The PDK used here is IHP SG13G2 with a modified .lib file: the timing, capacitance and power values were changed, while the .lef, .gds and wire RC files are unchanged. All results below are for the modified .lib, and differ from what the original PDK gives.

`config.mk`:
```
export PLATFORM = ihp-sg13g2
export DESIGN_NAME = sound_sequencer
export DESIGN_NICKNAME = d
export VERILOG_FILES = /design/src/rtl/sound_sequencer.sv
export SDC_FILE = /design/constraint.sdc
export NUM_CORES = 1
export LEC_CHECK = 0
export ABC_CLOCK_PERIOD_IN_PS = 1400
export BUFFER_PORTS_ARGS = -buffer_cell sg13g2_buf_2
export CAP_MARGIN = 30
export CORE_ASPECT_RATIO = 0.75
export CORE_MARGIN = 20
export CORE_UTILIZATION = 42
export DETAILED_ROUTE_END_ITERATION = 7
export LIB_FILES = /design/modified/sg13g2_stdcell_typ_1p20V_25C.lib
export SYNTH_ARGS = -nofsm -noshare
export SYNTH_HDL_FRONTEND = slang
export SYNTH_SLANG_ARGS = --single-unit
```
`constraint.sdc`:
```
create_clock -name clk_50 -period 1.4 [get_ports clk_50]
set_input_delay 0.07 -clock clk_50 [delete_from_list [all_inputs] [get_ports clk_50]]
set_output_delay 0.07 -clock clk_50 [all_outputs]
set_load 0.03 [all_outputs]
```
`src/rtl/sound_sequencer.sv`:
```
// sound_sequencer: queues per-player bomb sound requests and hands them to the sample
// player one trigger at a time. Optional `SND_PRIORITY_EN: explosions served ahead of ticks.
module sound_sequencer #(
    parameter int NB_PLAYERS  = 2,
    parameter int DEPTH       = 8,
    parameter int ACK_TIMEOUT = 64
) (
    input  logic                         clk_50,
    input  logic                         reset,
    input  logic [NB_PLAYERS-1:0]        tictac_req,
    input  logic [NB_PLAYERS-1:0]        explosion_req,
    input  logic                         snd_busy,
    output logic                         tictac,
    output logic                         explosion,
    output logic [$clog2(DEPTH+1)-1:0]   pending,
    output logic                         overflow
);
    localparam int CNT_W = $clog2(DEPTH + 1);
    localparam int PTR_W = $clog2(DEPTH);
    localparam int TMO_W = $clog2(ACK_TIMEOUT + 1);
    localparam logic [CNT_W-1:0] DEPTH_C = CNT_W'(DEPTH);
    localparam logic [TMO_W-1:0] TMO_LAST = TMO_W'(ACK_TIMEOUT - 1);

    typedef enum logic [1:0] {IDLE, FIRE, WAIT_ACK, PLAY} state_t;

    state_t           state_q, state_d;
    logic [TMO_W-1:0] tmo_q, tmo_d;
    logic             tictac_d, explosion_d;
    logic             pop, have_entry, head_expl, drop;
    logic             expl_in, tick_in;

    // Several players requesting the same sound in one cycle collapse to one entry
    assign expl_in = |explosion_req;
    assign tick_in = |tictac_req;

`ifndef SND_PRIORITY_EN
    logic [DEPTH-1:0] fifo_mem;
    logic [PTR_W-1:0] wr_ptr_q, rd_ptr_q, tail_ptr, tick_ptr;
    logic [CNT_W-1:0] fifo_cnt_q, cnt_pop, cnt_mid, cnt_d;
    logic             wr_expl, wr_tick, newest_tick;

    assign have_entry = (fifo_cnt_q != '0);
    assign head_expl  = fifo_mem[rd_ptr_q];
    assign tail_ptr   = wr_ptr_q - PTR_W'(1);
    assign tick_ptr   = wr_ptr_q + PTR_W'(wr_expl);

    // Pop first, then EXPL, then TICK; the TICK coalesces against whatever is newest
    always_comb begin
        cnt_pop     = fifo_cnt_q - CNT_W'(pop);
        wr_expl     = expl_in && (cnt_pop < DEPTH_C);
        cnt_mid     = cnt_pop + CNT_W'(wr_expl);
        newest_tick = !wr_expl && (cnt_pop != '0) && !fifo_mem[tail_ptr];
        wr_tick     = tick_in && !newest_tick && (cnt_mid < DEPTH_C);
        drop        = (expl_in && !wr_expl) || (tick_in && !newest_tick && !wr_tick);
        cnt_d       = cnt_mid + CNT_W'(wr_tick);
    end

    always_ff @(posedge clk_50) begin
        if (wr_expl) fifo_mem[wr_ptr_q] <= 1'b1;
        if (wr_tick) fifo_mem[tick_ptr] <= 1'b0;
    end

    always_ff @(posedge clk_50 or posedge reset) begin
        if (reset) begin
            wr_ptr_q   <= '0;
            rd_ptr_q   <= '0;
            fifo_cnt_q <= '0;
        end else begin
            wr_ptr_q   <= wr_ptr_q + PTR_W'(wr_expl) + PTR_W'(wr_tick);
            rd_ptr_q   <= rd_ptr_q + PTR_W'(pop);
            fifo_cnt_q <= cnt_d;
        end
    end

    assign pending = fifo_cnt_q;
`else
    logic [CNT_W-1:0] tick_cnt_q, expl_cnt_q, tick_pop, expl_pop, tick_cnt_d, expl_cnt_d;
    logic             tick_last_q, tick_last_d, newest_tick, tick_want;
    logic [CNT_W:0]   pend_sum;

    assign have_entry = (tick_cnt_q != '0) || (expl_cnt_q != '0);
    assign head_expl  = (expl_cnt_q != '0);

    // Ticks are all identical, so both queues reduce to counters; tick_last tracks arrival order
    always_comb begin
        tick_pop    = tick_cnt_q - CNT_W'(pop && !head_expl);
        expl_pop    = expl_cnt_q - CNT_W'(pop && head_expl);
        newest_tick = (tick_pop != '0) && (tick_last_q || (expl_pop == '0));
        expl_cnt_d  = expl_pop;
        tick_cnt_d  = tick_pop;
        tick_last_d = tick_last_q;
        drop        = 1'b0;
        if (expl_in) begin
            if (expl_pop < DEPTH_C) begin
                expl_cnt_d  = expl_pop + CNT_W'(1);
                tick_last_d = 1'b0;
                newest_tick = 1'b0;
            end else begin
                drop = 1'b1;
            end
        end
        tick_want = tick_in && !newest_tick;
        if (tick_want) begin
            if (tick_pop < DEPTH_C) begin
                tick_cnt_d  = tick_pop + CNT_W'(1);
                tick_last_d = 1'b1;
            end else begin
                drop = 1'b1;
            end
        end
        pend_sum = {1'b0, tick_cnt_q} + {1'b0, expl_cnt_q};
    end

    always_ff @(posedge clk_50 or posedge reset) begin
        if (reset) begin
            tick_cnt_q  <= '0;
            expl_cnt_q  <= '0;
            tick_last_q <= 1'b0;
        end else begin
            tick_cnt_q  <= tick_cnt_d;
            expl_cnt_q  <= expl_cnt_d;
            tick_last_q <= tick_last_d;
        end
    end

    assign pending = (pend_sum > {1'b0, DEPTH_C}) ? DEPTH_C : pend_sum[CNT_W-1:0];
`endif

    // Trigger is registered together with the move into FIRE, so it is high exactly in FIRE
    always_comb begin
        state_d     = state_q;
        tmo_d       = tmo_q;
        tictac_d    = 1'b0;
        explosion_d = 1'b0;
        pop         = 1'b0;
        case (state_q)
            IDLE: begin
                if (have_entry && !snd_busy) begin
                    pop         = 1'b1;
                    state_d     = FIRE;
                    explosion_d = head_expl;
                    tictac_d    = !head_expl;
                end
            end
            FIRE: begin
                state_d = WAIT_ACK;
                tmo_d   = '0;
            end
            WAIT_ACK: begin
                if (snd_busy) begin
                    state_d = PLAY;
                end else if (tmo_q == TMO_LAST) begin
                    state_d = IDLE;
                end else begin
                    tmo_d = tmo_q + TMO_W'(1);
                end
            end
            PLAY: begin
                if (!snd_busy) state_d = IDLE;
            end
            default: state_d = IDLE;
        endcase
    end

    always_ff @(posedge clk_50 or posedge reset) begin
        if (reset) begin
            state_q   <= IDLE;
            tmo_q     <= '0;
            tictac    <= 1'b0;
            explosion <= 1'b0;
            overflow  <= 1'b0;
        end else begin
            state_q   <= state_d;
            tmo_q     <= tmo_d;
            tictac    <= tictac_d;
            explosion <= explosion_d;
            overflow  <= overflow | drop;
        end
    end

endmodule
```
`ihp-sg13g2_excerpts/config.mk`:
```
# From ihp-sg13g2/config.mk (excerpt)
# A value set with ?= is a default, which the design's own settings replace.
export DONT_USE_CELLS += \
sg13g2_lgcp_1 \
sg13g2_sighold \
sg13g2_slgcp_1 \
sg13g2_dfrbp_2
export MIN_ROUTING_LAYER    ?= Metal2
export MAX_ROUTING_LAYER    ?= Metal5
```
`ihp-sg13g2_excerpts/tech.lef`:
```
# From ihp-sg13g2/lef/sg13g2_tech.lef (excerpt)
LAYER Metal2
  TYPE ROUTING ;
  DIRECTION VERTICAL ;
  PITCH 0.48 ;
  WIDTH 0.20 ;
END Metal2
LAYER Metal3
  TYPE ROUTING ;
  DIRECTION HORIZONTAL ;
  PITCH 0.42 ;
  WIDTH 0.20 ;
END Metal3
LAYER Metal4
  TYPE ROUTING ;
  DIRECTION VERTICAL ;
  PITCH 0.48 ;
  WIDTH 0.20 ;
END Metal4
LAYER Metal5
  TYPE ROUTING ;
  DIRECTION HORIZONTAL ;
  PITCH 0.42 ;
  WIDTH 0.20 ;
END Metal5
# From ihp-sg13g2/lef/sg13g2_stdcell.lef (excerpt)
SITE CoreSite
  CLASS CORE ;
  SIZE 0.48 BY 3.78 ;
END CoreSite
```
`ihp-sg13g2_excerpts/setRC.tcl`:
```
# From ihp-sg13g2/setRC.tcl (excerpt)
# Resistance in kohm and capacitance in pF, per um of wire. Final timing uses extracted values instead.
set_layer_rc -layer Metal2 -resistance 2.53519E-03 -capacitance 1.69121E-04
set_layer_rc -layer Metal3 -resistance 1.54329E-03 -capacitance 1.82832E-04
set_layer_rc -layer Metal4 -resistance 6.31424E-04 -capacitance 1.66454E-04
set_layer_rc -layer Metal5 -resistance 6.84051E-04 -capacitance 8.57431E-05
set_wire_rc -signal -resistance 2.07259E-03 -capacitance 1.73072E-04
set_wire_rc -clock -resistance 2.48603E-03 -capacitance 1.44812E-04
```
`ihp-sg13g2_excerpts/modified/cells.lib`:
```
/* Modified .lib (not the original IHP SG13G2 values) */
/* Excerpt of the modified library that the flow read. It holds, for a selection of cell families,
   the type with the most instances after synthesis of the first run. It also covers part of the
   worst setup path after synthesis of the first run. Some of that path's arcs have their delay
   table, with only the index points near the path's slews and loads. Where several tables fit an
   arc's edges, the slowest sets its delay; tables that set no delay on this path are left out.
   Further tables are examples, with their first few index points only. Other cells, attributes and
   tables are omitted. */
/* /design/modified/sg13g2_stdcell_typ_1p20V_25C.lib (modified) */
library (sg13g2_stdcell_typ_1p20V_25C) {
  delay_model : table_lookup;
  capacitive_load_unit (1,pf);
  leakage_power_unit : "1pW";
  time_unit : "1ns";
  voltage_unit : "1V";
  nom_voltage : 1.2;
  power_lut_template (POWER_7x7ds1) {
    variable_1 : input_transition_time;
    variable_2 : total_output_net_capacitance;
  }
  lu_table_template (TIMING_DELAY_7x7ds1) {
    variable_1 : input_net_transition;
    variable_2 : total_output_net_capacitance;
  }
  power_lut_template (passive_POWER_7x1ds1) {
    variable_1 : input_transition_time;
  }
  cell (sg13g2_a21o_1) {
    area : 12.7008;
    pin (X) {
      direction : "output";
      function : "((A1*A2)+B1)";
      max_capacitance : 0.3;
      timing () {
        related_pin : "A1";
        timing_sense : positive_unate;
        timing_type : combinational;
        when : "!B1";
        cell_rise (TIMING_DELAY_7x7ds1) {
          index_1 ("0.0186, 0.0966");
          index_2 ("0.001, 0.0234");
          values ( \
            "0.077538, 0.145402", \
            "0.111977, 0.179961" \
          );
        }
      }
    }
    pin (A1) {
      direction : "input";
      capacitance : 0.00334262;
    }
    pin (A2) {
      direction : "input";
      capacitance : 0.00345303;
    }
    pin (B1) {
      direction : "input";
      capacitance : 0.0032369;
    }
  }
  cell (sg13g2_a21oi_1) {
    area : 9.072;
    cell_leakage_power : 81.2787;
    pin (Y) {
      direction : "output";
      function : "!((A1*A2)+B1)";
      max_capacitance : 0.3;
    }
    pin (A1) {
      direction : "input";
      capacitance : 0.00370712;
    }
    pin (A2) {
      direction : "input";
      capacitance : 0.00375087;
    }
    pin (B1) {
      direction : "input";
      capacitance : 0.0035403;
    }
  }
  cell (sg13g2_and2_1) {
    area : 9.072;
    cell_leakage_power : 99.0792;
    pin (X) {
      direction : "output";
      function : "(A*B)";
      max_capacitance : 0.3;
      timing () {
        related_pin : "B";
        timing_sense : positive_unate;
        timing_type : combinational;
        cell_fall (TIMING_DELAY_7x7ds1) {
          index_1 ("0.0186, 0.0966");
          index_2 ("0.001, 0.0234");
          values ( \
            "0.0651315, 0.125043", \
            "0.103208, 0.164318" \
          );
        }
      }
    }
    pin (A) {
      direction : "input";
      capacitance : 0.00239001;
    }
    pin (B) {
      direction : "input";
      capacitance : 0.00238395;
    }
  }
  cell (sg13g2_buf_4) {
    area : 14.5152;
    cell_leakage_power : 219.28;
    pin (X) {
      direction : "output";
      function : "A";
      max_capacitance : 1.2;
    }
    pin (A) {
      direction : "input";
      capacitance : 0.00351704;
    }
  }
  cell (sg13g2_buf_8) {
    area : 23.5872;
    pin (X) {
      direction : "output";
      function : "A";
      max_capacitance : 2.4;
      timing () {
        related_pin : "A";
        timing_sense : positive_unate;
        timing_type : combinational;
        cell_rise (TIMING_DELAY_7x7ds1) {
          index_1 ("0.0186, 0.0966");
          index_2 ("0.001, 0.1872");
          values ( \
            "0.0608987, 0.140295", \
            "0.10211, 0.182788" \
          );
        }
      }
    }
    pin (A) {
      direction : "input";
      capacitance : 0.00813749;
    }
  }
  cell (sg13g2_dfrbpq_1) {
    area : 48.9888;
    cell_leakage_power : 464.57;
    pin (Q) {
      direction : "output";
      function : "IQ";
      max_capacitance : 0.3;
      timing () {
        related_pin : "CLK";
        timing_sense : non_unate;
        timing_type : rising_edge;
        cell_fall (TIMING_DELAY_7x7ds1) {
          index_1 ("0.0186, 0.0966");
          index_2 ("0.001, 0.0234, 0.039");
          values ( \
            "0.118799, 0.161021, 0.187673", \
            "0.147758, 0.190077, 0.216834" \
          );
        }
      }
    }
    pin (CLK) {
      direction : "input";
      capacitance : 0.00362828;
      internal_power () {
        rise_power (passive_POWER_7x1ds1) {
          index_1 ("0.0186, 0.0966, 0.174");
          values ( \
            "0.0135876, 0.0131124, 0.0131449" \
          );
        }
      }
    }
    pin (D) {
      direction : "input";
      capacitance : 0.0018597;
    }
    pin (RESET_B) {
      direction : "input";
      capacitance : 0.00666352;
    }
    ff (IQ,IQN) {
      clear : "RESET_B'";
      clocked_on : "CLK";
      next_state : "D";
    }
  }
  cell (sg13g2_inv_1) {
    area : 5.4432;
    cell_leakage_power : 63.6332;
    pin (Y) {
      direction : "output";
      function : "!(A)";
      max_capacitance : 0.3;
      timing () {
        related_pin : "A";
        timing_sense : negative_unate;
        timing_type : combinational;
        cell_rise (TIMING_DELAY_7x7ds1) {
          index_1 ("0.0186, 0.0966");
          index_2 ("0.001, 0.0234");
          values ( \
            "0.0232381, 0.0959335", \
            "0.0450117, 0.143938" \
          );
        }
      }
    }
    pin (A) {
      direction : "input";
      capacitance : 0.00364166;
    }
  }
  cell (sg13g2_mux2_1) {
    area : 18.144;
    cell_leakage_power : 177.364;
    pin (X) {
      direction : "output";
      function : "(!S*A0)+(S*A1)";
      max_capacitance : 0.3;
      timing () {
        related_pin : "A0";
        timing_sense : positive_unate;
        timing_type : combinational;
        cell_rise (TIMING_DELAY_7x7ds1) {
          index_1 ("0.0186, 0.0966, 0.174");
          index_2 ("0.001, 0.0234, 0.039");
          values ( \
            "0.0513233, 0.0972002, 0.126037", \
            "0.0743939, 0.120487, 0.149386", \
            "0.0900933, 0.136767, 0.165759" \
          );
        }
      }
      internal_power () {
        related_pin : "S";
        rise_power (POWER_7x7ds1) {
          index_1 ("0.0186, 0.0966");
          index_2 ("0.001, 0.0234");
          values ( \
            "0.0129798, 0.013524", \
            "0.0128492, 0.0133658" \
          );
        }
      }
    }
    pin (A0) {
      direction : "input";
      capacitance : 0.00325324;
    }
    pin (A1) {
      direction : "input";
      capacitance : 0.00337499;
    }
    pin (S) {
      direction : "input";
      capacitance : 0.00590886;
    }
  }
  cell (sg13g2_nand2_1) {
    area : 7.2576;
    cell_leakage_power : 59.3093;
    pin (Y) {
      direction : "output";
      function : "!(A*B)";
      max_capacitance : 0.3;
      timing () {
        related_pin : "A";
        timing_sense : negative_unate;
        timing_type : combinational;
        cell_rise (TIMING_DELAY_7x7ds1) {
          index_1 ("0.0186, 0.0966, 0.174");
          index_2 ("0.001, 0.0234, 0.039");
          values ( \
            "0.0265801, 0.101627, 0.152212", \
            "0.0511356, 0.15153, 0.20392", \
            "0.0633898, 0.19107, 0.249718" \
          );
        }
      }
    }
    pin (A) {
      direction : "input";
      capacitance : 0.0031168;
    }
    pin (B) {
      direction : "input";
      capacitance : 0.00321637;
    }
  }
  cell (sg13g2_nor2_1) {
    area : 7.2576;
    cell_leakage_power : 92.8743;
    pin (Y) {
      direction : "output";
      function : "!(A+B)";
      max_capacitance : 0.3;
    }
    pin (A) {
      direction : "input";
      capacitance : 0.00431777;
    }
    pin (B) {
      direction : "input";
      capacitance : 0.00414507;
    }
  }
  cell (sg13g2_nor4_1) {
    area : 10.8864;
    pin (Y) {
      direction : "output";
      function : "!(A+B+C+D)";
      max_capacitance : 0.3;
      timing () {
        related_pin : "B";
        timing_sense : negative_unate;
        timing_type : combinational;
        cell_rise (TIMING_DELAY_7x7ds1) {
          index_1 ("0.0186, 0.0966");
          index_2 ("0.001, 0.0234, 0.039");
          values ( \
            "0.0810103, 0.275806, 0.409572", \
            "0.0993055, 0.294998, 0.429202" \
          );
        }
      }
    }
    pin (A) {
      direction : "input";
      capacitance : 0.00424118;
    }
    pin (B) {
      direction : "input";
      capacitance : 0.00426426;
    }
    pin (C) {
      direction : "input";
      capacitance : 0.00422071;
    }
    pin (D) {
      direction : "input";
      capacitance : 0.00402228;
    }
  }
  cell (sg13g2_o21ai_1) {
    area : 9.072;
    cell_leakage_power : 92.4472;
    pin (Y) {
      direction : "output";
      function : "!((A1+A2)*B1)";
      max_capacitance : 0.3;
      timing () {
        related_pin : "A1";
        timing_sense : negative_unate;
        timing_type : combinational;
        cell_rise (TIMING_DELAY_7x7ds1) {
          index_1 ("0.0186, 0.0966, 0.174");
          index_2 ("0.001, 0.0234");
          values ( \
            "0.0407733, 0.136412", \
            "0.0581625, 0.15618", \
            "0.0694692, 0.173097" \
          );
        }
      }
      internal_power () {
        related_pin : "B1";
        rise_power (POWER_7x7ds1) {
          index_1 ("0.0186, 0.0966");
          index_2 ("0.001, 0.0234");
          values ( \
            "0.00169162, 0.0022046", \
            "0.00153842, 0.00196884" \
          );
        }
      }
    }
    pin (A1) {
      direction : "input";
      capacitance : 0.00461902;
    }
    pin (A2) {
      direction : "input";
      capacitance : 0.00457662;
    }
    pin (B1) {
      direction : "input";
      capacitance : 0.00439719;
    }
  }
  cell (sg13g2_or2_1) {
    area : 9.072;
    cell_leakage_power : 90.767;
    pin (X) {
      direction : "output";
      function : "(A+B)";
      max_capacitance : 0.3;
      timing () {
        related_pin : "A";
        timing_sense : positive_unate;
        timing_type : combinational;
        cell_fall (TIMING_DELAY_7x7ds1) {
          index_1 ("0.0186, 0.0966");
          index_2 ("0.001, 0.0234");
          values ( \
            "0.0584188, 0.0991469", \
            "0.0769154, 0.118162" \
          );
        }
      }
    }
    pin (A) {
      direction : "input";
      capacitance : 0.003555;
    }
    pin (B) {
      direction : "input";
      capacitance : 0.00330785;
    }
  }
  cell (sg13g2_tiehi) {
    area : 7.2576;
    cell_leakage_power : 33.6783;
    pin (L_HI) {
      direction : "output";
      function : "1";
    }
  }
  cell (sg13g2_xnor2_1) {
    area : 14.5152;
    cell_leakage_power : 144.128;
    pin (Y) {
      direction : "output";
      function : "!(A^B)";
      max_capacitance : 0.3;
      timing () {
        related_pin : "A";
        timing_sense : non_unate;
        timing_type : combinational;
        cell_rise (TIMING_DELAY_7x7ds1) {
          index_1 ("0.0186, 0.0966, 0.174");
          index_2 ("0.001, 0.0234");
          values ( \
            "0.0484125, 0.165909", \
            "0.0729246, 0.194539", \
            "0.088152, 0.219267" \
          );
        }
      }
    }
    pin (A) {
      direction : "input";
      capacitance : 0.00674615;
    }
    pin (B) {
      direction : "input";
      capacitance : 0.00610597;
    }
  }
}
```
The following results are with the modified .lib, not the original.
**Word level (Yosys, flattened, before mapping)**

Index checks and enable logic that the tools add are counted.

- Logic and storage cells: 87
- Bits of input ports: 7
- Flip-flop bits (word level): 30

- Magnitude comparators: 8
- Muxes and demuxes: 24
- $add $sub $neg: 8
- Bitwise logic cells: 4
- Reductions and logical operators: 25
- Equal/unequal tests: 9

Operators by type and width:

| operator | number |
|---|---|
| 3-bit by 4-bit less-than comparator with 1-bit output, second input constant | 4 |
| 8-bit 2-to-1 mux | 2 |
| 7-bit 2-to-1 mux | 2 |
| 7-bit one-hot mux with 2 select lines | 1 |
| 1-bit logical AND | 10 |
| 1-bit 2-to-1 mux | 10 |
| 3-bit by 1-bit adder with 3-bit output | 3 |
| 4-bit by 1-bit adder with 4-bit output | 2 |
| 8-bit AND | 1 |
| 4-bit less-than comparator, second input constant | 2 |
| 2-bit 2-to-1 mux | 4 |
| 2-bit inequality test, second input constant | 4 |
| 8-bit inverter | 1 |
| 8-bit OR | 1 |
| 2-bit one-hot mux with 4 select lines | 1 |
| 4-bit nonzero test | 2 |
| 7-bit by 1-bit adder with 7-bit output, second input constant | 1 |
| 7-bit by 6-bit equality test with 1-bit output, second input constant | 1 |
| 1-bit binary-select mux with 3-bit select | 2 |
| 1-bit demux with 3-bit select | 2 |
| 3-bit by 1-bit greater-or-equal comparator with 1-bit output, second input constant | 2 |
| 1-bit zero test | 6 |
| 3-bit AND reduction | 2 |
| 2-bit equality test, second input constant | 2 |
| 9 further kinds | 10 |

**Logic depth before layout (Yosys ltp)**

Gate-level depths: netlist of the first run.

- Depth in word-level cells: 17
- Mapped depth: 9

**Worst setup path before layout of the first run**

Ideal clock, no wire load.

- Path type: reg2reg
- Start point: register fifo_cnt_q[0], in the netlist pending[0]
- End point: register fifo_cnt_q[2], in the netlist pending[2]
- Required time: 1.308 ns
- Slack: 0.173 ns
- Setup time: 0.092 ns
- Arrival: 1.135 ns
- Stages on the path, launching flop included: 10
- Cell sequence: dfrbpq_1 > buf_8 > nor4_1 > a21o_1 > and3_1 > buf_8 > a21oi_1 > or2_1 > and2_1 > or4_1

- Cells in the longest elaborated chain, start to end: 14
- Elaborated cells between the ends (all ways): 17
- Classes of those cells: 3 x add/sub; 2 x order compare; 2 x mux; 10 x reduce/logical

RTL lines:

| element | line | text |
|---|---|---|
| from (decl) | 39 | `logic [CNT_W-1:0] fifo_cnt_q, cnt_pop, cnt_mid, cnt_d;` |
| from (signal assigned) | 71 | `fifo_cnt_q <= cnt_d;` |
| 4-bit nonzero test | 42 | `assign have_entry = (fifo_cnt_q != '0);` |
| 1-bit logical AND | 138 | `if (have_entry && !snd_busy) begin` |
| 1-bit 2-to-1 mux | 138 |  |
| 1-bit 2-to-1 mux | 136 | `case (state_q)` |
| 4-bit by 1-bit subtractor with 4-bit output * | 49 | `cnt_pop = fifo_cnt_q - CNT_W'(pop);` |
| branches (longest 8 deep; another with 4-bit less-than comparator) | - |  |
| 4-bit by 1-bit adder with 4-bit output * | 55 | `cnt_d = cnt_mid + CNT_W'(wr_tick);` |
| via cnt_d[2] | 39 |  |

Mark *: on every way through the listed nets, which the timed path passes.
A chain may end at the register's enable or synchronous reset.

**Worst setup path in the final report of the first run**

- Start point: register fifo_cnt_q[1], in the netlist pending[1]
- End point: register fifo_cnt_q[1], in the netlist pending[1]

The elaborated chain is that of the path after synthesis.

**Use of the excerpt's cells after synthesis of the first run**

Instances and area:

| cell | number | area of all instances (sq um) |
|---|---|---|
| o21ai_1 | 32 | 290.3 |
| dfrbpq_1 | 30 | 1469.7 |
| a21oi_1 | 18 | 163.3 |
| nand2_1 | 17 | 123.4 |
| nor2_1 | 12 | 87.1 |
| mux2_1 | 10 | 181.4 |
| inv_1 | 7 | 38.1 |
| xnor2_1 | 6 | 87.1 |
| buf_4 | 5 | 72.6 |
| a21o_1 | 5 | 63.5 |
| and2_1 | 5 | 45.4 |
| or2_1 | 5 | 45.4 |
| nor4_1 | 4 | 43.5 |
| buf_8 | 3 | 70.8 |
| tiehi | 1 | 7.3 |
| other types (21) | 57 | 705.7 |
| total | 217 | 3494.4 |

**Cell delays on the worst setup path before layout of the first run**

Ideal clock, no wire load.

- Path type: reg2reg
- Launch clock arrival: 0.0000 ns

Arc by arc:

| cell | pins | edge in and out | input slew (ns) | load (pF) | cell delay (ns) |
|---|---|---|---|---|---|
| dfrbpq_1 | CLK->Q | rise->fall | 0.0000 | 0.0380 | 0.1790 |
| buf_8 | A->X | fall->fall | 0.0940 | 0.0368 | 0.1218 |
| nor4_1 | B->Y | fall->rise | 0.0344 | 0.0033 | 0.1050 |
| a21o_1 | A1->X | rise->rise | 0.0884 | 0.0087 | 0.1318 |
| and3_1 | C->X | rise->rise | 0.0493 | 0.0083 | 0.1473 |
| buf_8 | A->X | rise->rise | 0.0556 | 0.0340 | 0.0947 |
| a21oi_1 | A1->Y | rise->fall | 0.0348 | 0.0081 | 0.0732 |
| or2_1 | A->X | fall->fall | 0.0705 | 0.0099 | 0.0871 |
| and2_1 | B->X | fall->fall | 0.0304 | 0.0036 | 0.0777 |
| or4_1 | B->X | fall->fall | 0.0244 | 0.0019 | 0.1176 |

- Arrival: 1.1353 ns
- Required time: 1.3082 ns
- Slack: 0.1729 ns

The following results are with the modified .lib, not the original.
==> out/summary.md, run 1 <==
In the synthesized netlist, the cells that appear most often are sg13g2_o21ai_1, sg13g2_dfrbpq_1, sg13g2_a21oi_1. Sequential elements use 42.1% of the synthesized area. The path class of the tightest hold or removal check is input pin to register. The multi-input combinational cell area came out at 1760 µm².

The CTS root buffer was sg13g2_buf_4. The sum of buffers and inverters on the critical path is 1. The layout net count came out at 270. The detail route stage leaves a number of antenna-violating nets equal to 0. The cell family contributing the most delay on the critical path is simple AND/OR/NAND/NOR gates. The highest fanout seen on the critical path came out at 8. For the number of hold buffers added after CTS, the log shows 0. STA puts the critical path data required time at 1.54 ns. The run gives 1,626 as the via count of the first global-routing pass. Library cell with the largest summed area after synthesis: sg13g2_dfrbpq_1. After detailed routing, the number of vias per cell comes to 6.07.

The first global-routing pass estimated 9.48 mm of wire. The H-tree was split into 3 levels. STA classifies the critical path startpoint as a register. The run gives 0 as the number of maximum-capacitance violations. The number of antenna diodes in the final layout is 0. Yosys attributes the largest share of cell area to sg13g2_dfrbpq_1, sg13g2_o21ai_1, sg13g2_mux2_1. In this run the cell area of the synthesized design comes to 3490 µm². Entering global routing, the biggest net connects 9 pins. Synthesis handed over a netlist of 217 instances.

Once placement finished, the instance area stood at 3620 µm². Based on the critical path, the design can be clocked at up to 0.767 GHz. In this run, CTS created clock tree buffers numbering 9. CTS saw 30 sinks. The routability congestion estimate from global placement is 0.474. The tools report the final number of hold-violating endpoints as 0. The run gives 20 as the standard-cell row count.

TritonCTS built the clock tree. Once layout is complete, the utilization of the core stands at 47.7%. The logs give 0 for the number of max-fanout violations in the final report and 1.44 ns for the data arrival time of the critical path. The most used flip-flop cell after synthesis is sg13g2_dfrbpq_1. The max-slew violation total from the final report is 0, and the number of synthesized register bits is 30. Setup violations remaining at the end of the flow were counted as 0. Averaged over all synthesized cells, the footprint is 16.1 µm². The floorplan step set the die width to 145 µm. The filler cells instantiated in the layout total 488. Wires add up to 5.61 mm.

The signal on the critical path passes through nor2_1 -> nand3b_1 -> a21oi_2 -> buf_1 -> o21ai_1 -> and3_1 -> o21ai_1 -> nand4_1. The initial utilization of the core area, before any placement, comes to 44.0%. The final hold slack was 0.0779 ns. The die area was 17,300 µm².

The logs give 1 for the Yosys warning count and 2 for the maximum count of clock buffers along a single path. From synthesis to final layout, the design area changed by 8.57%. Buffers placed on the I/O ports in this run total 13.

Dividing the detail-routed wire length by the instance count gives 21.3 µm. Clock-pin slew was measured on the worst setup and hold paths at 0.04 ns. The sequential cell area in the final layout is 1470 µm², and the minimum setup slack in the final design is 0.0965 ns.

The wire-length estimate of the detail-placed layout is 4.37 mm. The sort of element at the end of the critical path was a register. The cell count after placement is 248. Global routing consumed, over all layers together, 4.84% of the routing resources. The max-slew headroom at the worst pin was 89.1%. OpenSTA, run right after detailed placement, puts the worst setup slack at 0.104 ns. The critical path is of the register to register type.

Among all stages on the critical path, the largest delay is contributed by sg13g2_nand3b_1. The cell seen most often among critical-path stages is sg13g2_o21ai_1. On the final layout, the worst clock skew is 0.00540 ns. The tools report the number of I/O pins as 14.

The floorplan step set the die height to 119 µm. The pre-antenna-repair detailed-routing pass consisted of 4 iterations. The shortest clock period the worst path allows after layout was 1.30 ns; the count of distinct cell types in the synthesized netlist was 36.

The remaining routing DRC violations was 0; the maximum resistive drop on vdd was 0.00646 V. For the pin with the worst max-slew slack, the measured transition is 0.273 ns. During tapcell insertion the tool placed 0 well taps. The tools report the leftover overflow at the end of global routing as 0. In this run the power density over the cells is 1320 nW/µm².

The leakage component of the power is 169 nW. The tools report the DRC violation total after the first TritonRoute iteration as 78. On the worst path, the slowest cell contributes a delay of 0.24 ns. The number of antenna violations at the first check in global routing is 0, and the fraction of layout instances using a drive strength above 1 is 11.4%. The final critical path takes up 93.1% of the cycle. The routed layout has 1,596 vias. For the area of all placed cells without fillers, the log shows 3790 µm². The count of cells in the finished layout, fillers not included, comes to 263. sg13g2_o21ai_1 is the most common cell in the netlist.

The flow ran to the end, and the final reports show no timing, DRC or antenna violations. The run gives 7950 µm² as the standard cell core area. Clock latency on the worst-skew pair, taken at its later pin, is 0.24 ns. Top-area cell type share of the netlist area: 42.1%.
-- cells in the final DEF (no fill, tap or decap), drive strengths merged --
cell type / n
a21o: 5
a21oi: 19
a221oi: 1
a22oi: 4
and2: 5
and3: 2
and4: 1
buf: 51
dfrbpq: 30
inv: 9
mux2: 10
mux4: 3
nand2: 17
nand2b: 7
nand3: 10
nand3b: 1
nand4: 3
nor2: 12
nor2b: 4
nor3: 9
nor4: 4
o21ai: 32
or2: 6
or3: 1
or4: 2
tiehi: 8
xnor2: 6
xor2: 1
-- final timing paths --
path                             from          to  slack, ns  cells after the start
max                        pending[1]  pending[1]        0.1                      8
min                          snd_busy  state_q[0]       0.08                      2
max reg2reg                pending[1]  pending[1]        0.1                      8
max in group asynchronous       reset  pending[3]       0.97                      3
min in group asynchronous       reset   explosion       0.14                      2
min reg2reg                  overflow    overflow       0.23                      1
-- power by group --
part | internal [mW] | switching, mW
logic | 0.982 | 1.05
clock network | 0.378 | 0.227
registers | 2.07 | 0.287
-- metrics by stage --
step                power [mW]   TNS (ns)
floorplan                 4.13          0
global placement          4.36          0
detailed placement        4.37          0
CTS                       4.98          0
global route              5.29  -0.000419
finish                    5.00          0
-- area by class of cell --
cell class                      instances  area share, %
Inverter                                7           1.00
Tie cell                                8           1.53
Clock inverter                          2          0.287
Timing Repair Buffer                   42           8.70
Clock buffer                            9           3.44
Multi-Input combinational cell        165           46.3
Sequential cell                        30           38.7
-- kinds of logic after synthesis --
kind of cell / share of synthesized area (%)
and+or+nand+nor: 21.9
other: 0.208
muxes: 8.46
DFF: 42.1
xor gates and xnor gates: 2.91
buffers and inverters: 7.58
AOI/OAI and AO/OA: 16.9
-- routing by layer --
metal	wire [µm]	GRT usage (%)	part of all wire [%]
Metal2	2670	11.3	48
Metal5	0	0	0
Metal4	69	0	1.2
Metal3	2870	8.40	51
-- registers in the layout, summed over array words and instances, names as in the netlist --
signal,count
fifo_mem,8
explosion,1
wr_ptr_q,3
state_q,2
rd_ptr_q,3
pending,4
tmo_q,7
tictac,1
overflow,1
-- repair_timing --
| item | CTS | global route |
|---|---|---|
| setup endpoints to repair | 0 | 8 |
| setup buffers | 0 | 4 |
| resized for setup | 0 | 2 |
Note: power is estimated with default switching activity, not from simulation.
==> inputs of run 2 (changes only) <==
CORE_MARGIN = unset   (was 20)
The following results are with the modified .lib, not the original.
==> run 2 against run 1 <==
Against the previous run:
- die area is 7.5% lower
- sequential power hardly changed
- worst hold slack worse by 0.0046 ns
- clock skew hardly changed
- global-route usage is 0.45 points higher
- critical path depth is 1 lower
- sequential share of layout area is 0.51 points higher
- non-clock buffer count is 10 lower
- maximum frequency is 2.6% higher
- setup slack better by 0.033 ns
- core utilization is 0.40 points lower
- clock power hardly changed
- largest power group unchanged
- highest routed layer unchanged
==> out/summary.md, run 2 (synthesized netlist as in run 1, its figures left out) <==
For the routability congestion estimate from global placement, the log shows 0.463 (-2.2%). The number of antenna violations at the first check in global routing is 0 (unchanged). The total power per unit cell area was 1320 nW/µm² (+0.50%). TritonCTS built the clock tree.

The highest clock rate is 0.787 GHz (+2.6%), and the largest net degree at the start of global routing is 9 (unchanged). The cell count of the worst reg-to-reg path came out at 7 (-1). The maximum count of clock buffers along a single path is 2 (unchanged), and the total detailed-routing wirelength is 5.44 mm (-3.0%).

The run gives 7910 µm² (-0.46%) as the standard cell core area. Setup repair after global routing left no endpoint under its margin. The cell depth of the worst setup path is 7 (-1). The shortest clock period the worst path allows after layout was 1.27 ns (-0.0329 ns); the total CTS buffers was 9 (unchanged).

The clock transition at the registers of the reported paths came out at 0.05 ns (about the same). Critical path's top delay family: simple AND/OR/NAND/NOR gates. The count of antenna diodes in the layout came out at 0 (unchanged). For the final hold slack, the log shows 0.0733 ns (-0.00458 ns).

For the layout net count, the log shows 260 (-3.7%). The sum of buffers and inverters on the critical path is 1 (unchanged). The highest fanout seen on the critical path works out to 7 (-1).

The setup-violating endpoint count in the final report was 0 (unchanged). For the data arrival time of the critical path, the log shows 1.43 ns (about the same). The maximum resistive drop on vdd was 0.0165 V (+150%); the global-route wire length before repair was 9.30 mm (-1.9%). For this design, the slowest cell found on the critical path is sg13g2_and3_1. The die area is 16,000 µm² (-7.5%), and the share of the clock period used by the worst path is 90.8% (-2.4 points).

The source-to-sink clock delay at the later pin of the worst-skew pair was 0.24 ns (about the same); the peak per-stage delay on the critical path was 0.22 ns (-0.02 ns). The remaining routing DRC violations is 0 (unchanged), and the number of flip-flops in the largest register is 8 (unchanged). The run gives 0 (unchanged) as the remaining antenna violation count after routing. The fraction of layout instances using a drive strength above 1 is 12.6% (+1.2 points), and the max-slew headroom at the worst pin is 88.2% (-0.96 points). The number of maximum-capacitance violations is 0 (unchanged), and the leakage component of the power is 170 nW (+0.54%). The CTS sink count is 30 (unchanged).

The top cell types in the final layout, fill and taps aside, are sg13g2_o21ai_1, sg13g2_dfrbpq_1, sg13g2_a21oi_1. The signed area change from the synthesized netlist to the final layout works out to 7.17%. The via count of the first global-routing pass is 1,605 (-1.3%), and the via-per-instance ratio is 6.21 (+2.4%). The standard-cell row count was 20 (unchanged); the number of vias in the routed layout was 1,572 (-1.5%).

The max-slew violation total from the final report was 0 (unchanged). The tools report the number of I/O pins as 14 (unchanged). The tools report the startpoint kind of the worst setup timing path as a register. The count of buffers from port buffering is 13 (unchanged).

The CTS root buffer was sg13g2_buf_4. The run finished with clean final reports. The wire length per cell after detailed routing came out at 21.5 µm (+0.86%).

For the final number of hold-violating endpoints, the log shows 0 (unchanged). Traced cell by cell, the critical path runs through nor4_1 -> a21o_1 -> and3_1 -> buf_2 -> nand4_1 -> a21oi_1 -> a21oi_1. The half-perimeter wire length after detailed placement was 4.20 mm (-4.0%). The sort of element at the end of the critical path is a register.

The floorplan die height came out at 114 µm (-4.2%). The tools report the maximum level of the CTS H-tree as 3 (unchanged). Overall die width: 140 µm (-3.4%). The logs give 6 (+2) for the first-pass iteration count of the detailed router and 0 (unchanged) for the inserted tap cell count. For the worst clock skew on the final layout, the log shows 0.00512 ns (-0.000280 ns). Final sum of negative setup slack: 0 ns (unchanged). The path class of the lowest-slack min-delay path was input pin to register. The slew at the pin closest to its max-slew limit came out at 0.297 ns (+0.0240 ns). The top register by number of flip-flops was fifo_mem. The run gives 0 (unchanged) as the leftover overflow at the end of global routing.

The library cell used most frequently in the layout, excluding fill and tap cells, is sg13g2_o21ai_1. The cell count of the worst hold path came out at 2 (unchanged). The logs give 1.56 ns (+0.02 ns) for the worst endpoint required time and 0 (unchanged) for the number of max-fanout violations in the final report.

The worst setup path is of the register to register kind. Total global-route track usage: 5.29% (+0.45 points). The run gives 64 (-18%) as the DRC violation total after the first TritonRoute iteration. The effective utilization at floorplan came out at 44.2% (+0.20 points). In this design, the critical path's most frequently occurring cell is sg13g2_a21oi_1. For the number of hold buffers added after CTS, the log shows 0 (unchanged).
run 2: power by group:
| part | switching (mW) | internal [mW] |
|---|---|---|
| sequential | 0.295 | 2.07 |
| combinational | 1.03 | 0.952 |
| clock | 0.230 | 0.378 |
run 2: cell type report:
class | instances | area, µm²
clock buffers | 9 | 131
clock inverters | 2 | 10.9
fillers | 475 | 4170
inverters | 7 | 38.1
multi-input cells | 165 | 1750
flip-flops and latches | 30 | 1470
tie cells | 8 | 58.1
repair buffers | 32 | 285
run 2: metal layers:
layer	vias to the layer above	wire, µm	GRT usage, %	share of wire (%)
Metal2	696	2570	12.1	47
Metal5	-	0	0	0
Metal4	0	68	0	1.2
Metal3	17	2800	9.37	52
Metal1	859	-	-	-
run 2: final timing paths:
check	slack, ns	from	end
max reg2reg	0.13	state_q[1]	fifo_mem[2]
min in group asynchronous	0.17	reset	rd_ptr_q[0]
max in group asynchronous	0.92	reset	pending[0]
min reg2reg	0.23	fifo_mem[7]	fifo_mem[7]
max	0.13	state_q[1]	fifo_mem[2]
min	0.07	snd_busy	state_q[0]
run 2: metrics by stage:
step                util, %  setup WS, ns  power (mW)  instance area, µm²  cells
floorplan                 -         0.173        4.13                3550    224
global placement       45.3        0.0727        4.34                3590    241
detailed placement     45.3        0.0951        4.33                3590    241
CTS                    47.1        0.0846        4.95                3730    252
global route           47.3       0.00775        5.25                3740    253
finish                 47.3         0.129        4.96                3740    253
run 2: what timing repair did:
action	4_1_cts	5_1_grt
setup endpoints to repair	0	9
setup buffers	0	1
gates resized for setup	0	2
==> inputs of run 3 (changes only) <==
ABC_AREA = 1   (was unset)
CELL_PAD_IN_SITES_DETAIL_PLACEMENT = 0   (was unset)
CELL_PAD_IN_SITES_GLOBAL_PLACEMENT = 1   (was unset)
CTS_BUF_LIST = sg13g2_buf_4 sg13g2_buf_8   (was unset)
PLACE_DENSITY_LB_ADDON = 0.1   (was unset)
The following results are with the modified .lib, not the original.
==> run 3 against run 2 <==
Against the previous run:
- sequential share of layout area up 2.5 points
- flip-flop and latch count unchanged
- clock power up 1%
- synthesized area down 9.6%
- final area down 6.0%
- highest routed layer unchanged
==> out/summary.md, run 3 <==
The run gives 225 (+3.7%) as the gate count of the mapped netlist. Setup repair after global routing left no endpoint under its margin. Compared with the post-synthesis result, the final layout area differs by 11.4%.

The tools report the count of antenna diodes in the layout as 0 (unchanged). The library cell with the largest summed area after synthesis is sg13g2_dfrbpq_1. The floorplan die height was 110 µm (-3.4%); the shortest clock period the worst path allows after layout was 1.26 ns (-0.0133 ns). The global-route wire length before repair is 8.64 mm (-7.0%). Final number of hold-violating endpoints: 0 (unchanged). The tools report the remaining antenna violation count after routing as 0 (unchanged).

The tools report the standard-cell row count as 19 (-5.0%). Fraction of layout instances using a drive strength above 1: 13.2% (+0.51 points). The switching portion of total power works out to 32.7% (+1.3 points). The number of hold buffers added after CTS was 0 (unchanged); the average instance area after synthesis was 14.0 µm² (-13%).

The share of the clock period used by the worst path was 89.8% (-0.95 points); the sequential cell area in the final layout was 1470 µm² (unchanged). TritonCTS built the clock tree. The number of I/O pins came out at 14 (unchanged). The leakage component of the power is 151 nW (-11%). The total power per unit cell area works out to 1270 nW/µm² (-4.2%). The worst clock skew on the final layout came out at 0.00445 ns (-0.000674 ns). The count of distinct cell types in the synthesized netlist came out at 27 (-25%). Effective utilization at floorplan: 44.1% (-0.12 points). Final sum of negative setup slack: 0 ns (unchanged).

The count of buffers from port buffering works out to 13 (unchanged). Among cell families on the critical path, the largest total delay comes from simple AND/OR/NAND/NOR gates. For the worst endpoint required time, the log shows 1.57 ns (about the same). The peak per-stage delay on the critical path was 0.17 ns (-0.05 ns). By area the synthesized netlist is led by sg13g2_dfrbpq_1, sg13g2_nor2_1, sg13g2_o21ai_1. The top cell types in the final layout, fill and taps aside, are sg13g2_nor2_1, sg13g2_inv_1, sg13g2_dfrbpq_1. The tools report the total detailed-routing wirelength as 5.15 mm (-5.4%). The highest clock rate was 0.795 GHz (+1.1%). Ranked by instance count, the synthesized netlist is headed by sg13g2_nor2_1, sg13g2_dfrbpq_1, sg13g2_inv_1. The die area is 14,900 µm² (-7.0%), and the wire length per cell after detailed routing is 19.4 µm (-10%).

Sum of buffers and inverters on the critical path: 2 (+1). The multi-input combinational cell area is 1450 µm² (-17%), and the number of antenna violations at the first check in global routing is 0 (unchanged). Primary flip-flop cell chosen by synthesis mapping: sg13g2_dfrbpq_1. The number of synthesized register bits came out at 30 (unchanged). The largest net degree at the start of global routing came out at 9 (unchanged). The top-area cell type share of the netlist area was 46.5% (+4.5 points); the number of max-fanout violations in the final report was 0 (unchanged).

The logs give 4.46 mW (-10%) for the power after layout and 0.25 ns (about the same) for the source-to-sink clock delay at the later pin of the worst-skew pair. The half-perimeter wire length after detailed placement is 3.98 mm (-5.3%). The run gives 4 (-2) as the first-pass iteration count of the detailed router. For the DRC violation total after the first TritonRoute iteration, the log shows 46 (-28%).

The run gives 0.14 ns (about the same) as the reg2reg setup slack. The number of maximum-capacitance violations is 0 (unchanged), and the slew at the pin closest to its max-slew limit is 0.299 ns (+0.00261 ns). The run gives 0 (unchanged) as the setup-violating endpoint count in the final report. The flow ran to the end, and the final reports show no timing, DRC or antenna violations. Sort of element at the end of the critical path: a register. The mapped cell area was 3160 µm² (-9.6%).

The logs give 3 (unchanged) for the maximum level of the CTS H-tree and 88.1% (-0.10 points) for the max-slew headroom at the worst pin. The tools report the Metal4 track demand over resource in global routing as 0% (unchanged). Clock tree synthesis selected as its root buffer the cell sg13g2_buf_4. The via-per-instance ratio is 5.62 (-9.6%). The combinational group share of total power came out at 36.6% (-3.5 points).

The number of fill cells is 447 (-5.9%), and the clock transition at the registers of the reported paths is 0.05 ns (about the same). The data arrival time of the critical path came out at 1.43 ns (about the same). The critical path goes through or2_2 -> nor4_1 -> o21ai_1 -> buf_2 -> nor3_2 -> buf_1 -> nor2_1 -> nor2_1 -> nor2b_1 -> nor2b_1.

The run gives 0.143 ns (+0.0133 ns) as the minimum setup slack in the final design. The overall die width is 135 µm (-3.7%), and the Yosys warning count is 1 (unchanged). The cell with the most instances after synthesis was sg13g2_nor2_1. For the layout net count, the log shows 273 (+5.0%). The clock group share of total power was 13.8% (+1.5 points).

Highest fanout seen on the critical path: 5 (-2). The startpoint kind of the worst setup timing path was a register. The critical setup path kind is register to register. The run gives 1,494 (-5.0%) as the number of vias in the routed layout.

The share of the yosys chip area belonging to registers is 46.5% (+4.5 points). The remaining routing DRC violations was 0 (unchanged). The standard cell core area came out at 7170 µm² (-9.4%). The most common cell after layout, fill and taps aside was sg13g2_nor2_1. The CTS sink count is 30 (unchanged), and the inserted tap cell count is 0 (unchanged). Top register by number of flip-flops: fifo_mem. The number of flip-flops in the largest register is 8 (unchanged), and the net switching power is 1.46 mW (-6.4%). For the routability congestion estimate from global placement, the log shows 0.436 (-6.0%).

The maximum resistive drop on vdd is 0.00874 V (-47%), and the total CTS buffers is 9 (unchanged). The tools report the global-route track usage on Metal3 as 8.84% (-0.53 points). The run gives 5.37% (+0.082 points) as the total global-route track usage. The run gives 13.0% (+0.92 points) as the global-route track usage on Metal2. Among all stages on the critical path, the largest delay is contributed by sg13g2_dfrbpq_1.

The tools report the leftover overflow at the end of global routing as 0 (unchanged). The via count of the first global-routing pass is 1,581 (-1.5%). The global-route layer with the greatest usage is Metal2. Internal power consumption: 3.00 mW (-12%).

The tools report the part of the power in registers as 49.6% (+1.9 points). The max-slew violation total from the final report was 0 (unchanged). The maximum count of clock buffers along a single path came out at 2 (unchanged).

The tightest min-delay check is of the input pin to register type. The pre-CTS worst setup slack was 0.148 ns (+0.0534 ns).
## run 3: cell count changes after synthesis, sizes merged, moves of 7 or more
cell	delta
nor2	+32
inv	+25
nor2b	+11
buf	-10
mux2	-10
nor3	+7
## run 3: timing repair
| item | in CTS | in global routing |
|---|---|---|
| setup buffers | 0 | 0 |
| gates resized for setup | 0 | 1 |
| endpoints found under the setup margin | 0 | 1 |
## run 3: final cells by class
class	count	area share (%)
clock inverter	2	0.309
timing repair buffer	27	6.29
tie	8	1.65
sequential	30	41.8
multi-input combinational	158	41.2
inverter	32	5.05
clock buffer	9	3.71
## run 3: per-stage QoR
step	cells	instance area, µm²	utilization, %	hold slack (ns)
final	266	3520	49.1	0.0506
after global routing	266	3520	49.1	0.0360
after CTS	266	3510	49.0	0.0356
after detailed placement	255	3370	47.0	0.206
after global placement	255	3370	47.0	0.206
after floorplan	232	3210	-	0.179
## run 3: power groups by stage
stage	registers [mW]	logic (mW)	clock network [mW]
global placement	2.24	1.64	0
global route	2.25	1.82	0.669
floorplan	2.21	1.29	0
CTS	2.22	1.63	0.632
finish	2.22	1.63	0.614
detailed placement	2.23	1.62	0
## run 3: cell families (layout without fill, tap and decap cells)
logic type,Yosys count,count (layout),share of synthesized area [%]
DFF,30,30,46.5
xor gates and xnor gates,10,10,4.60
and+or+nand+nor,105,105,28.5
AOI/OAI and AO/OA,43,43,12.6
buffers and inverters,36,70,7.52
other,1,8,0.230
## run 3: worst register-to-register path, stage delays in order (launching register included)
cell and delay [ns]:
sg13g2_dfrbpq_1 0.17, sg13g2_or2_2 0.11, sg13g2_nor4_1 0.16, sg13g2_o21ai_1 0.08, sg13g2_buf_2 0.13, sg13g2_nor3_2 0.10, sg13g2_buf_1 0.15, sg13g2_nor2_1 0.07
sg13g2_nor2_1 0.09, sg13g2_nor2b_1 0.10, sg13g2_nor2b_1 0.03
## run 3: layer usage
metal | share of wire (%) | up-vias | routed length (µm)
Metal3 | 47 | 16 | 2420
Metal1 | - | 823 | -
Metal2 | 52 | 655 | 2690
Metal5 | 0 | - | 0
Metal4 | 0.76 | 0 | 39
## run 3: final timing paths
kind                                 start           to  cells past startpoint
worst max-delay path            pending[0]  fifo_mem[4]                     10
max in group asynchronous            reset   pending[0]                      3
worst max register to register  pending[0]  fifo_mem[4]                     10
worst min register to register    tmo_q[6]     tmo_q[6]                      1
worst min-delay path              snd_busy   state_q[0]                      3
min in group asynchronous            reset     tmo_q[6]                      2
